[src/rtl/mul_pipe_nxn.sv]
// Three-stage pipelined WIDTH x WIDTH multiplier (signed or unsigned per operation)
// built from four half-width partial products, with valid/ready flow control and flush.
module mul_pipe_nxn #(
  parameter int WIDTH = 16,
  parameter int TAG_W = 4
) (
  input  logic               clk,
  input  logic               rst_n,
  input  logic               in_valid,
  output logic               in_ready,
  input  logic               in_signed,
  input  logic [WIDTH-1:0]   in_a,
  input  logic [WIDTH-1:0]   in_b,
  input  logic [TAG_W-1:0]   in_tag,
  input  logic               flush,
  output logic               out_valid,
  input  logic               out_ready,
  output logic [2*WIDTH-1:0] out_p,
  output logic [TAG_W-1:0]   out_tag,
  output logic               out_zero
);

  localparam int H  = WIDTH / 2;
  localparam int PW = WIDTH + 2;
  localparam int OW = 2 * WIDTH;

  logic stall;
  logic accept;

  logic             s1_valid, s2_valid, s3_valid;
  logic [WIDTH-1:0] s1_a, s1_b;
  logic             s1_signed;
  logic [TAG_W-1:0] s1_tag, s2_tag;

  logic signed [PW-1:0] pp_hh_reg, pp_hl_reg, pp_lh_reg, pp_ll_reg;
  logic signed [PW-1:0] pp_hh_next, pp_hl_next, pp_lh_next, pp_ll_next;
  logic signed [H:0]    a_hi, a_lo, b_hi, b_lo;
  logic signed [OW-1:0] sum_next;

  assign stall     = s3_valid && !out_ready;
  assign in_ready  = !stall && !flush;
  assign accept    = in_valid && in_ready;
  assign out_valid = s3_valid;

  // Valid bits: flush wins over stall, reset clears them immediately.
  always_ff @(posedge clk or negedge rst_n) begin
    if (!rst_n) begin
      s1_valid <= 1'b0;
      s2_valid <= 1'b0;
      s3_valid <= 1'b0;
    end else if (flush) begin
      s1_valid <= 1'b0;
      s2_valid <= 1'b0;
      s3_valid <= 1'b0;
    end else if (!stall) begin
      s1_valid <= accept;
      s2_valid <= s1_valid;
      s3_valid <= s2_valid;
    end
  end

  // S1: operand capture
  always_ff @(posedge clk) begin
    if (!stall) begin
      s1_a      <= in_a;
      s1_b      <= in_b;
      s1_signed <= in_signed;
      s1_tag    <= in_tag;
    end
  end

  // High halves carry the operand sign when signed; low halves are always unsigned.
  always_comb begin
    a_hi = {s1_signed & s1_a[WIDTH-1], s1_a[WIDTH-1:H]};
    b_hi = {s1_signed & s1_b[WIDTH-1], s1_b[WIDTH-1:H]};
    a_lo = {1'b0, s1_a[H-1:0]};
    b_lo = {1'b0, s1_b[H-1:0]};
    pp_hh_next = PW'(a_hi) * PW'(b_hi);
    pp_hl_next = PW'(a_hi) * PW'(b_lo);
    pp_lh_next = PW'(a_lo) * PW'(b_hi);
    pp_ll_next = PW'(a_lo) * PW'(b_lo);
  end

  // S2: partial products
  always_ff @(posedge clk) begin
    if (!stall) begin
      pp_hh_reg <= pp_hh_next;
      pp_hl_reg <= pp_hl_next;
      pp_lh_reg <= pp_lh_next;
      pp_ll_reg <= pp_ll_next;
      s2_tag    <= s1_tag;
    end
  end

  always_comb begin
    sum_next = (OW'(pp_hh_reg) <<< WIDTH)
             + (OW'(pp_hl_reg) <<< H)
             + (OW'(pp_lh_reg) <<< H)
             + OW'(pp_ll_reg);
  end

  // S3: summation; outputs read zero while in reset.
  always_ff @(posedge clk or negedge rst_n) begin
    if (!rst_n) begin
      out_p    <= '0;
      out_tag  <= '0;
      out_zero <= 1'b0;
    end else if (!stall) begin
      out_p    <= sum_next;
      out_tag  <= s2_tag;
      out_zero <= s2_valid && (sum_next == '0);
    end
  end

endmodule

[config.mk]
export PLATFORM = asap7
export DESIGN_NAME = mul_pipe_nxn
export DESIGN_NICKNAME = d
export VERILOG_FILES = /design/src/rtl/mul_pipe_nxn.sv
export SDC_FILE = /design/constraint.sdc
export NUM_CORES = 1
export LEC_CHECK = 0
export ABC_CLOCK_PERIOD_IN_PS = 610
export BUFFER_PORTS_ARGS = -buffer_cell BUFx2_ASAP7_75t_R
export CAP_MARGIN = 20
export CORE_ASPECT_RATIO = 0.5
export CORE_MARGIN = 1.2
export CORE_UTILIZATION = 57
export CORNER = BC
export CTS_CLUSTER_SIZE = 30
export DETAILED_ROUTE_END_ITERATION = 12
export GPL_TIMING_DRIVEN = 0
export PLACE_DENSITY = 0.87
export SLEW_MARGIN = 20
export SYNTH_ARGS = -nofsm -noshare
export SYNTH_HDL_FRONTEND = slang
export SYNTH_SLANG_ARGS = --single-unit
[constraint.sdc]
# times in ps, capacitances in fF
create_clock -name clk -period 610 [get_ports clk]
set_clock_uncertainty 10 [all_clocks]
set_input_delay 0 -clock clk [delete_from_list [all_inputs] [get_ports clk]]
set_output_delay 0 -clock clk [all_outputs]
set_load 2 [all_outputs]
==> results.toml, run 1 <==
[run_status]
status = "finished with violations"
failed_checks = "setup timing"

[cells_and_area]
drive_above_1_share_pct = 43.51
antenna_cells = 0
stdcell_count = 2645
final_area_sq_um = 291.4
largest_reg_flops = 32
fin_util_pct = 69.33
area_growth_pct = 18.12
layout.nets = 2739
n_fill_cell = 1555

[synthesis]
ys_async_sr_fraction_pct = 26.85
syn_area_sq_um = 246.7
synth_cells = 2075
synth.top_cells.by_count = "379 x INVx1, 285 x NOR2x1, 198 x FAx1"
ys_seq_area_share_pct = 19.03
synth_top_area_cell = "FAx1"
synth.most_common_cell = "INVx1"
synth_compound_area_share_pct = 12.49
ys_ff_latch = 149
avgSynthCellArea_sq_um = 0.1189
ys_warn_count = 1
synth_comb_area_leader = "simple AND/OR/NAND/NOR gates"
synth_xor_area_share_pct = 15.28
ys_types = 41
synth_top_cell_area_share_pct = 16.38
synth_fa_ha_area_share_pct = 20.26
yosys.area_share.simple_pct = 22.56
synth.area.top_cells = "FAx1 16%, DFFHQNx1 13%, XNOR2x2 11%"
ys.flop_type = "DFFHQNx1"

[floorplanning]
start_util_pct = 58.70
ioPinCount = 81
num_rows = 53
dieArea_sq_um = 544.6
die_x_um = 31.82
coreArea_sq_um = 420.4
die_h_um = 17.11

[placed_design]
placed_cell_area_sq_um = 258.2
pre_cts_slack_ps = -56.21
numPortBuffers = 80
gp_congestion = 0.6181
dp.cells = 2327
place_hpwl_um = 4504

[worst_hold_path]
hold_path.startpoint = "in_a[15]"
holdPathEnd = "s1_a[15]"
hold_path.class = "in -> reg"
min_path_cells = 7

[global_routing]
track_usage_pct = 14.25
busiest_layer = "M2"
grt_max_degree = 41
m4_usage_pct = 6.312
grt_pass1_vias = 18188
use_m3_pct = 27.64
use_m2_pct = 30.90
grt_pass1_wl_um = 9768
gr-total-overflow = 0

[clock_network]
cts_made_buffers = 17
clock_latency_ps = 65
cts_tree = "built"
path_clk_slew_ps = 13
cts-root-buf = "BUFx8"
htreeDepth = 4
clkSinkCount = 149
clock_path_buffers = 2

[setup_path]
arrival_ps = 654
cp-end-kind = "register"
critPathMaxFanout = 10
rr_startpoint = "s1_b[7]"
crit_type = "reg -> reg"
start_kind = "register"
r2r_end = "pp_ll_reg[14]"
r2r_cells = 22
required_ps = 651
r2r_slack_ps = -4

[timing]
hold_viol = 0
setup_viol = 2
holdWs_ps = 1.979
fin_setup_tns_ps = -5.092
slew-limit-headroom_pct = 49.23
timing.final.crit_share_pct = 100.6
setup_slack_ps = -3.731
post-route-min-period_ps = 613.7
fmax_ghz = 1.629
drv_slew = 0
tightest_slew_ps = 162.5

[drt]
vias_per_cell = 7.667
postRouteAntennaNets = 0
avgRoutedWirePerCell_um = 2.609
drc_errors = 0
vias = 20278
drtIter0Drc = 595
totalWireLength_um = 6902
firstDrtPassIters = 6

[power_and_ir_drop]
total_power_mw = 5.331
cellLeakagePower_nw = 199.0
power_density_nw_per_um2 = 18290
vdd_drop_max_mv = 7.591

[flow_run]
max-cap-violations = 0
## area by class of cell
type	instances	area (sq um)	share of cell area, %
buffer	102	10.07	3.457
clock buffer	20	5.730	1.966
clock inverter	12	2.362	0.8104
inverter	380	16.74	5.743
multi-input combinational	1423	174.5	59.86
sequential	149	46.99	16.12
tap	133	3.878	1.331
tie	40	1.750	0.6003
timing repair buffer	386	29.47	10.11
## worst max-delay path, cell delays in order (launching register included)
cell      delay, ps
DFFHQNx1         35
BUFx2            22
BUFx3            26
BUFx3            28
NOR2x1           19
FAx1             37
INVx1            18
FAx1             41
INVx1            18
FAx1             36
INVx1            15
FAx1             49
INVx1            22
FAx1             29
MAJx2            30
MAJx2            25
OA21x2           20
OA21x2           17
OA22x2           21
MAJx2            20
MAJx2            20
XNOR2x2          23
AO21x1           15
## cell usage in the layout, fill, tap and decap left out, drive strengths merged
master,instances
NAND2,94
OA22,6
OR5,7
OR2,63
INV,387
MAJ,73
AO21,119
OA31,1
OAI21,19
AOI21,22
AND2,87
NAND3,1
AO31,3
AO211,1
CKINVDC,5
AOI22,2
AND3,19
AOI211,2
BUF,508
DFFHQN,109
OA211,15
NOR2,285
OAI22,9
AO32,3
XOR2,70
TIEHI,40
OR4,21
DFFASRHQN,40
AND4,8
XNOR2,165
OA21,76
AO22,2
AOI221,1
OA221,1
OA222,2
AO221,5
FA,198
AND5,1
OR3,42
## worst max-delay path by stage
| stage | slack, ps | endpoint | cells past startpoint | start |
|---|---|---|---|---|
| floorplan | 0.3 | pp_hh_reg[15] | 26 | s1_a[9] |
| detailed placement | -56 | pp_hh_reg[15] | 26 | s1_a[9] |
| global placement | -49 | pp_hh_reg[15] | 26 | s1_a[9] |
| finish | -4 | pp_ll_reg[14] | 22 | s1_b[7] |
| CTS | -2 | pp_hh_reg[15] | 25 | s1_b[9] |
| global route | -13 | pp_hh_reg[15] | 24 | s1_a[15] |
## logic make-up after synthesis
kind of cell    after synthesis
xor+xnor                    235
other cells                   1
compound gates              289
buf+inv                     502
fa+ha+maj                   271
simple gates                628
flops                       149
## layer usage
metal,wire length [um],share of wire (%)
M3,3313,48
M2,1893,27
M6,41,0.59
M7,21,0.30
M5,381,5.5
M4,1251,18
## where the power goes
| part | internal, mW | switching (mW) | leakage, nW |
|---|---|---|---|
| registers | 0.643 | 0.0697 | 21.4 |
| clock network | 0.287 | 0.205 | 6.84 |
| logic | 2.19 | 1.94 | 171 |
| total | 3.12 | 2.21 | 199 |
## repair_timing
item | CTS | global route
endpoints found under the setup margin | 7 | 8
hold buffers | 219 | 0
gates resized for setup | 53 | 71
endpoints found under the hold margin | 95 | 0
setup buffers | 22 | 65
pin swaps | 20 | 29
No activity file was read; power rests on OpenSTA's default activity.
==> run 2: changes to the inputs <==
- PLACE_DENSITY: 0.87 -> not set
- PLACE_DENSITY_LB_ADDON: not set -> 0.3
- RECOVER_POWER: not set -> 50
- REMOVE_ABC_BUFFERS: not set -> 1
==> results.toml, run 2 (synthesis gave the netlist of run 1 again) <==
[setup_path]
cp_common_cell = "FAx1"
arrival_ps = 642
critical-path-slowest-cell = "DFFHQNx3"
critPathMaxFanout = 9
start_kind = "register"
crit_type = "reg -> reg"
cp_top_family = "adder cells"
cp-end-kind = "register"
required_ps = 650
path_cells = "NOR2x1, FAx1, INVx1, FAx1, XOR2x2, FAx1, OR3x1, INVx1, NOR2x1, FAx1, INVx1, FAx1, INVx1, FAx1, BUFx3, MAJx2, OA22x2, OA21x2, OA222x2, MAJx2, OA221x2, XNOR2x2, AO21x1"
cp.buffers_inverters = 5
cp_slowest_stage_delay_ps = 62

[drt]
drtIter0Drc = 487
vias_per_cell = 6.924
firstDrtPassIters = 4
totalWireLength_um = 5202
m3WireLength_um = 2449
avgRoutedWirePerCell_um = 2.000
wl_m4_um = 628
wl_m2_um = 2036
vias = 18010
drc_errors = 0
postRouteAntennaNets = 0

[flow_run]
max-cap-violations = 0

[run_status]
status = "finished clean"

[cells_and_area]
final_common_cell = "INVx1"
drive_above_1_share_pct = 43.56
final_cell_mix = "378 x INVx1, 315 x BUFx2, 284 x NOR2x1"
area_growth_pct = 17.45
multiInputGateArea_sq_um = 174.4
fin_util_pct = 68.94
layout.nets = 2695
n_fill_cell = 2140
register_area_sq_um = 47.73
antenna_cells = 0
largest_reg_flops = 32

[power_and_ir_drop]
power.share.combinational_pct = 76.3
power_density_nw_per_um2 = 18010
p_seq_share_pct = 14.3
swShare_pct = 40.80
pwr-share-clk_pct = 9.4
vdd_drop_max_mv = 8.124
cellLeakagePower_nw = 198.5
switchingPower_mw = 2.130
internal_power_mw = 3.089

[floorplanning]
coreArea_sq_um = 420.4
num_rows = 53
die_h_um = 17.11
dieArea_sq_um = 544.6
die_x_um = 31.82
ioPinCount = 81
start_util_pct = 58.70

[global_routing]
grt_pass1_vias = 16434
grt_pass1_wl_um = 8084
grt_max_degree = 83
gr-total-overflow = 0
track_usage_pct = 11.28

[timing]
post-route-min-period_ps = 602.2
timing.final.crit_share_pct = 98.73
slew-limit-headroom_pct = 45.18
hold_viol = 0
setup_viol = 0
tightest_slew_ps = 175.4
fin_setup_tns_ps = 0
rsz0062_at_grt = "yes"
drv_slew = 0
fmax_ghz = 1.660
setup_slack_ps = 7.762

[placed_design]
place_hpwl_um = 3335
gp_congestion = 0.5666
pre_cts_slack_ps = -85.01
numPortBuffers = 80

[clock_network]
htreeDepth = 4
cts_made_buffers = 17
path_clk_slew_ps = 15
cts_tree = "built"
cts-root-buf = "BUFx8"
clock_path_buffers = 2
clkSinkCount = 149
clock_latency_ps = 66

[worst_hold_path]
hold_path.class = "in -> async"
run 2: cell count changes in the layout (fill, tap and decap cells not counted), moves of 3 or more:
cell,delta
BUFx2,-38
DFFHQNx1,-29
DFFHQNx3,+22
BUFx4f,-7
DFFHQNx2,+7
BUFx3,-6
BUFx6f,+6
BUFx12f,-3
BUFx16f,+3
CKINVDCx6p67,+3
INVx6,-3
NOR2x1,+3
NOR2x2,-3
run 2: tightest hold or removal path: stages:
cell   delay (ps)
BUFx2          10
BUFx2          11
BUFx2          11
BUFx2          12
BUFx2          11
BUFx2          48
run 2: cell type report:
type / count / share of cell area (%)
Tap cell: 133 / 1.338
Multi-Input combinational cell: 1423 / 60.17
Inverter: 380 / 5.766
Tie cell: 40 / 0.6037
Sequential cell: 149 / 16.47
Clock inverter: 14 / 1.127
Clock buffer: 18 / 1.912
Timing Repair Buffer: 444 / 12.61
run 2: final timing paths:
kind	startpoint	endpoint	slack (ps)	cells after the start
max in group asynchronous	rst_n	out_p[4]	527	7
hold / removal	rst_n	s1_valid	0.6	6
setup reg to reg	s1_a[13]	pp_hh_reg[15]	8	23
hold reg to reg	pp_hh_reg[0]	pp_hh_reg[0]	25	1
setup / recovery	s1_a[13]	pp_hh_reg[15]	8	23
min in group clk	in_b[13]	s1_b[13]	0.9	7
run 2: what timing repair did:
item                                   4_1_cts  5_1_grt
resized for setup                           50       13
pin swaps                                    4       28
setup endpoints to repair                   13        5
endpoints found under the hold margin      133        1
setup buffers                               25      101
hold buffers                               232        1
run 2: layer usage:
| layer | GRT usage [%] | part of all wire [%] | vias to the layer above |
|---|---|---|---|
| M1 | - | - | 6631 |
| M2 | 29.89 | 39 | 10180 |
| M3 | 21.20 | 47 | 1107 |
| M4 | 2.477 | 12 | 88 |
| M5 | 1.613 | 1.7 | 4 |
| M6 | 0 | 0.019 | 0 |
| M7 | 0 | 0 | - |
run 2: power groups by stage:
stage | registers (mW) | logic (mW) | clock network, mW
2_1_floorplan | 0.755 | 3.48 | 0
3_3_place_gp | 0.772 | 3.80 | 0
3_5_place_dp | 0.776 | 3.82 | 0
4_1_cts | 0.757 | 3.89 | 0.493
5_1_grt | 0.756 | 4.15 | 0.505
6_report | 0.748 | 3.98 | 0.491
run 2: per-stage QoR:
step	cell area [sq um]	hold slack [ps]	std cells	power [mW]
6_report	289.8	0.5772	2601	5.219
3_3_place_gp	249.2	1.274	2205	4.570
4_1_cts	280.5	0.08839	2499	5.140
3_5_place_dp	251.0	1.359	2210	4.598
2_1_floorplan	239.5	-26.90	1992	4.230
5_1_grt	289.8	1.543	2601	5.408
==> run 3: changes to the inputs <==
- CELL_PAD_IN_SITES_DETAIL_PLACEMENT: not set -> 0
- CELL_PAD_IN_SITES_GLOBAL_PLACEMENT: not set -> 1
- CORE_UTILIZATION: 57 -> 45
- TNS_END_PERCENT: not set -> 10
==> results.toml, run 3 (synthesis gave the netlist of run 1 again) <==
[run_status]
status = "finished clean"

[drt]
m3WireLength_um = 2416
postRouteAntennaNets = 0
vias = 17634
totalWireLength_um = 5484
vias_per_cell = 6.780
avgRoutedWirePerCell_um = 2.108
wl_m2_um = 2504
drc_errors = 0
wl_m4_um = 496
firstDrtPassIters = 4
drtIter0Drc = 377

[clock_network]
clock_path_buffers = 2
clock_latency_ps = 64
htreeDepth = 4
cts-root-buf = "BUFx8"
clkSinkCount = 149
path_clk_slew_ps = 14
cts_made_buffers = 17
cts_tree = "built"

[timing]
rsz0062_at_grt = "yes"
post-route-min-period_ps = 597.6
drv_slew = 0
timing.final.crit_share_pct = 97.97
fmax_ghz = 1.673
tightest_slew_ps = 200.9
setup_viol = 0
hold_viol = 0
slew-limit-headroom_pct = 37.23

[power_and_ir_drop]
power_density_nw_per_um2 = 18000
power.share.combinational_pct = 76.3
switchingPower_mw = 2.129
swShare_pct = 41.06
pwr-share-clk_pct = 9.3
p_seq_share_pct = 14.4
cellLeakagePower_nw = 197.0
vdd_drop_max_mv = 7.992
internal_power_mw = 3.056

[cells_and_area]
final_area_sq_um = 288.1
antenna_cells = 0
largest_reg_flops = 32
stdcell_count = 2601
area_growth_pct = 16.75
final_common_cell = "INVx1"
n_fill_cell = 2978
layout.nets = 2677
final_cell_mix = "378 x INVx1, 327 x BUFx2, 279 x NOR2x1"
drive_above_1_share_pct = 43.39

[placed_design]
numPortBuffers = 80
place_hpwl_um = 3517
placed_cell_area_sq_um = 251.5
gp_congestion = 0.5471
dp.cells = 2228

[floorplanning]
ioPinCount = 81
die_h_um = 18.96
start_util_pct = 46.09
dieArea_sq_um = 673.3
coreArea_sq_um = 535.4
num_rows = 60
die_x_um = 35.52

[setup_path]
cp_top_family = "adder cells"
cp-end-kind = "register"
critPathMaxFanout = 15
required_ps = 652
path_cells = "NOR2x1, INVx1, FAx1, FAx1, INVx1, FAx1, INVx1, FAx1, XOR2x2, FAx1, INVx1, FAx1, INVx1, FAx1, MAJx2, OAI22x1, NAND2x1, AND2x2, OA21x2, XOR2x2, AO21x1"
arrival_ps = 640
cp_slowest_stage_delay_ps = 71
start_kind = "register"
cp_common_cell = "FAx1"
critical-path-slowest-cell = "DFFHQNx3"
crit_type = "reg -> reg"
cp.buffers_inverters = 5

[global_routing]
grt_pass1_wl_um = 8468
gr-total-overflow = 0
grt_max_degree = 70
grt_pass1_vias = 16087
track_usage_pct = 9.820

[flow_run]
max-cap-violations = 0

[worst_hold_path]
hold_path.class = "in -> async"
[run 3: through the flow]
stage / util (%) / hold WS [ps] / setup slack [ps] / total power, mW / TNS (ps)
after floorplan: - / -26.90 / -22.48 / 4.230 / -29.04
after global routing: 53.81 / 7.969 / -5.674 / 5.386 / -12.69
after detailed placement: 46.97 / 2.462 / -92.62 / 4.622 / -565.9
final: 53.81 / 6.146 / 12.40 / 5.186 / 0
after global placement: 46.64 / 2.205 / -89.60 / 4.610 / -578.4
after CTS: 52.79 / 0.2174 / -0.4547 / 5.157 / -0.4547
[run 3: final timing paths]
| path | start | to | slack, ps | cells after the start |
|---|---|---|---|---|
| max | s1_a[6] | pp_lh_reg[14] | 12 | 21 |
| max reg2reg | s1_a[6] | pp_lh_reg[14] | 12 | 21 |
| max in group asynchronous | rst_n | out_p[3] | 523 | 7 |
| min in group clk | in_a[5] | s1_a[5] | 9 | 8 |
| min | rst_n | out_p[4] | 6 | 6 |
| min reg2reg | pp_hl_reg[0] | pp_hl_reg[0] | 25 | 1 |
[run 3: power groups by stage]
stage	registers (mW)	clock network [mW]	logic [mW]
final	0.747	0.482	3.96
after global routing	0.754	0.501	4.13
after CTS	0.754	0.489	3.91
after detailed placement	0.777	0	3.85
after global placement	0.775	0	3.83
after floorplan	0.755	0	3.48
[run 3: per-layer routing]
layer,up-vias,track usage [%],part of all wire [%]
M7,-,0,0
M5,2,1.217,1.2
M2,10160,26.82,46
M4,66,2.335,9.0
M6,0,0,0
M3,807,17.73,44
M1,6599,-,-
[run 3: repair_timing]
| item | 4_1_cts | 5_1_grt |
|---|---|---|
| resized for setup | 54 | 14 |
| hold buffers | 245 | 0 |
| setup buffers | 38 | 58 |
| pin swaps | 2 | 17 |
| hold endpoints to repair | 128 | 0 |
| endpoints found under the setup margin | 14 | 5 |
[run 3: area by class of cell]
cell class | count | area (sq um) | share of cell area [%]
multi-input cells | 1423 | 174.7 | 60.63
flip-flops and latches | 149 | 47.76 | 16.58
repair buffers | 426 | 34.86 | 12.10
inverters | 380 | 16.71 | 5.800
clock buffers | 17 | 5.307 | 1.842
well taps | 151 | 4.403 | 1.528
clock inverters | 15 | 2.624 | 0.9110
tie cells | 40 | 1.750 | 0.6073
[run 3: worst min-delay path: cells and delay by family]
kind / cells / cell delay [ps]
buffers and inverters: 6 / 107
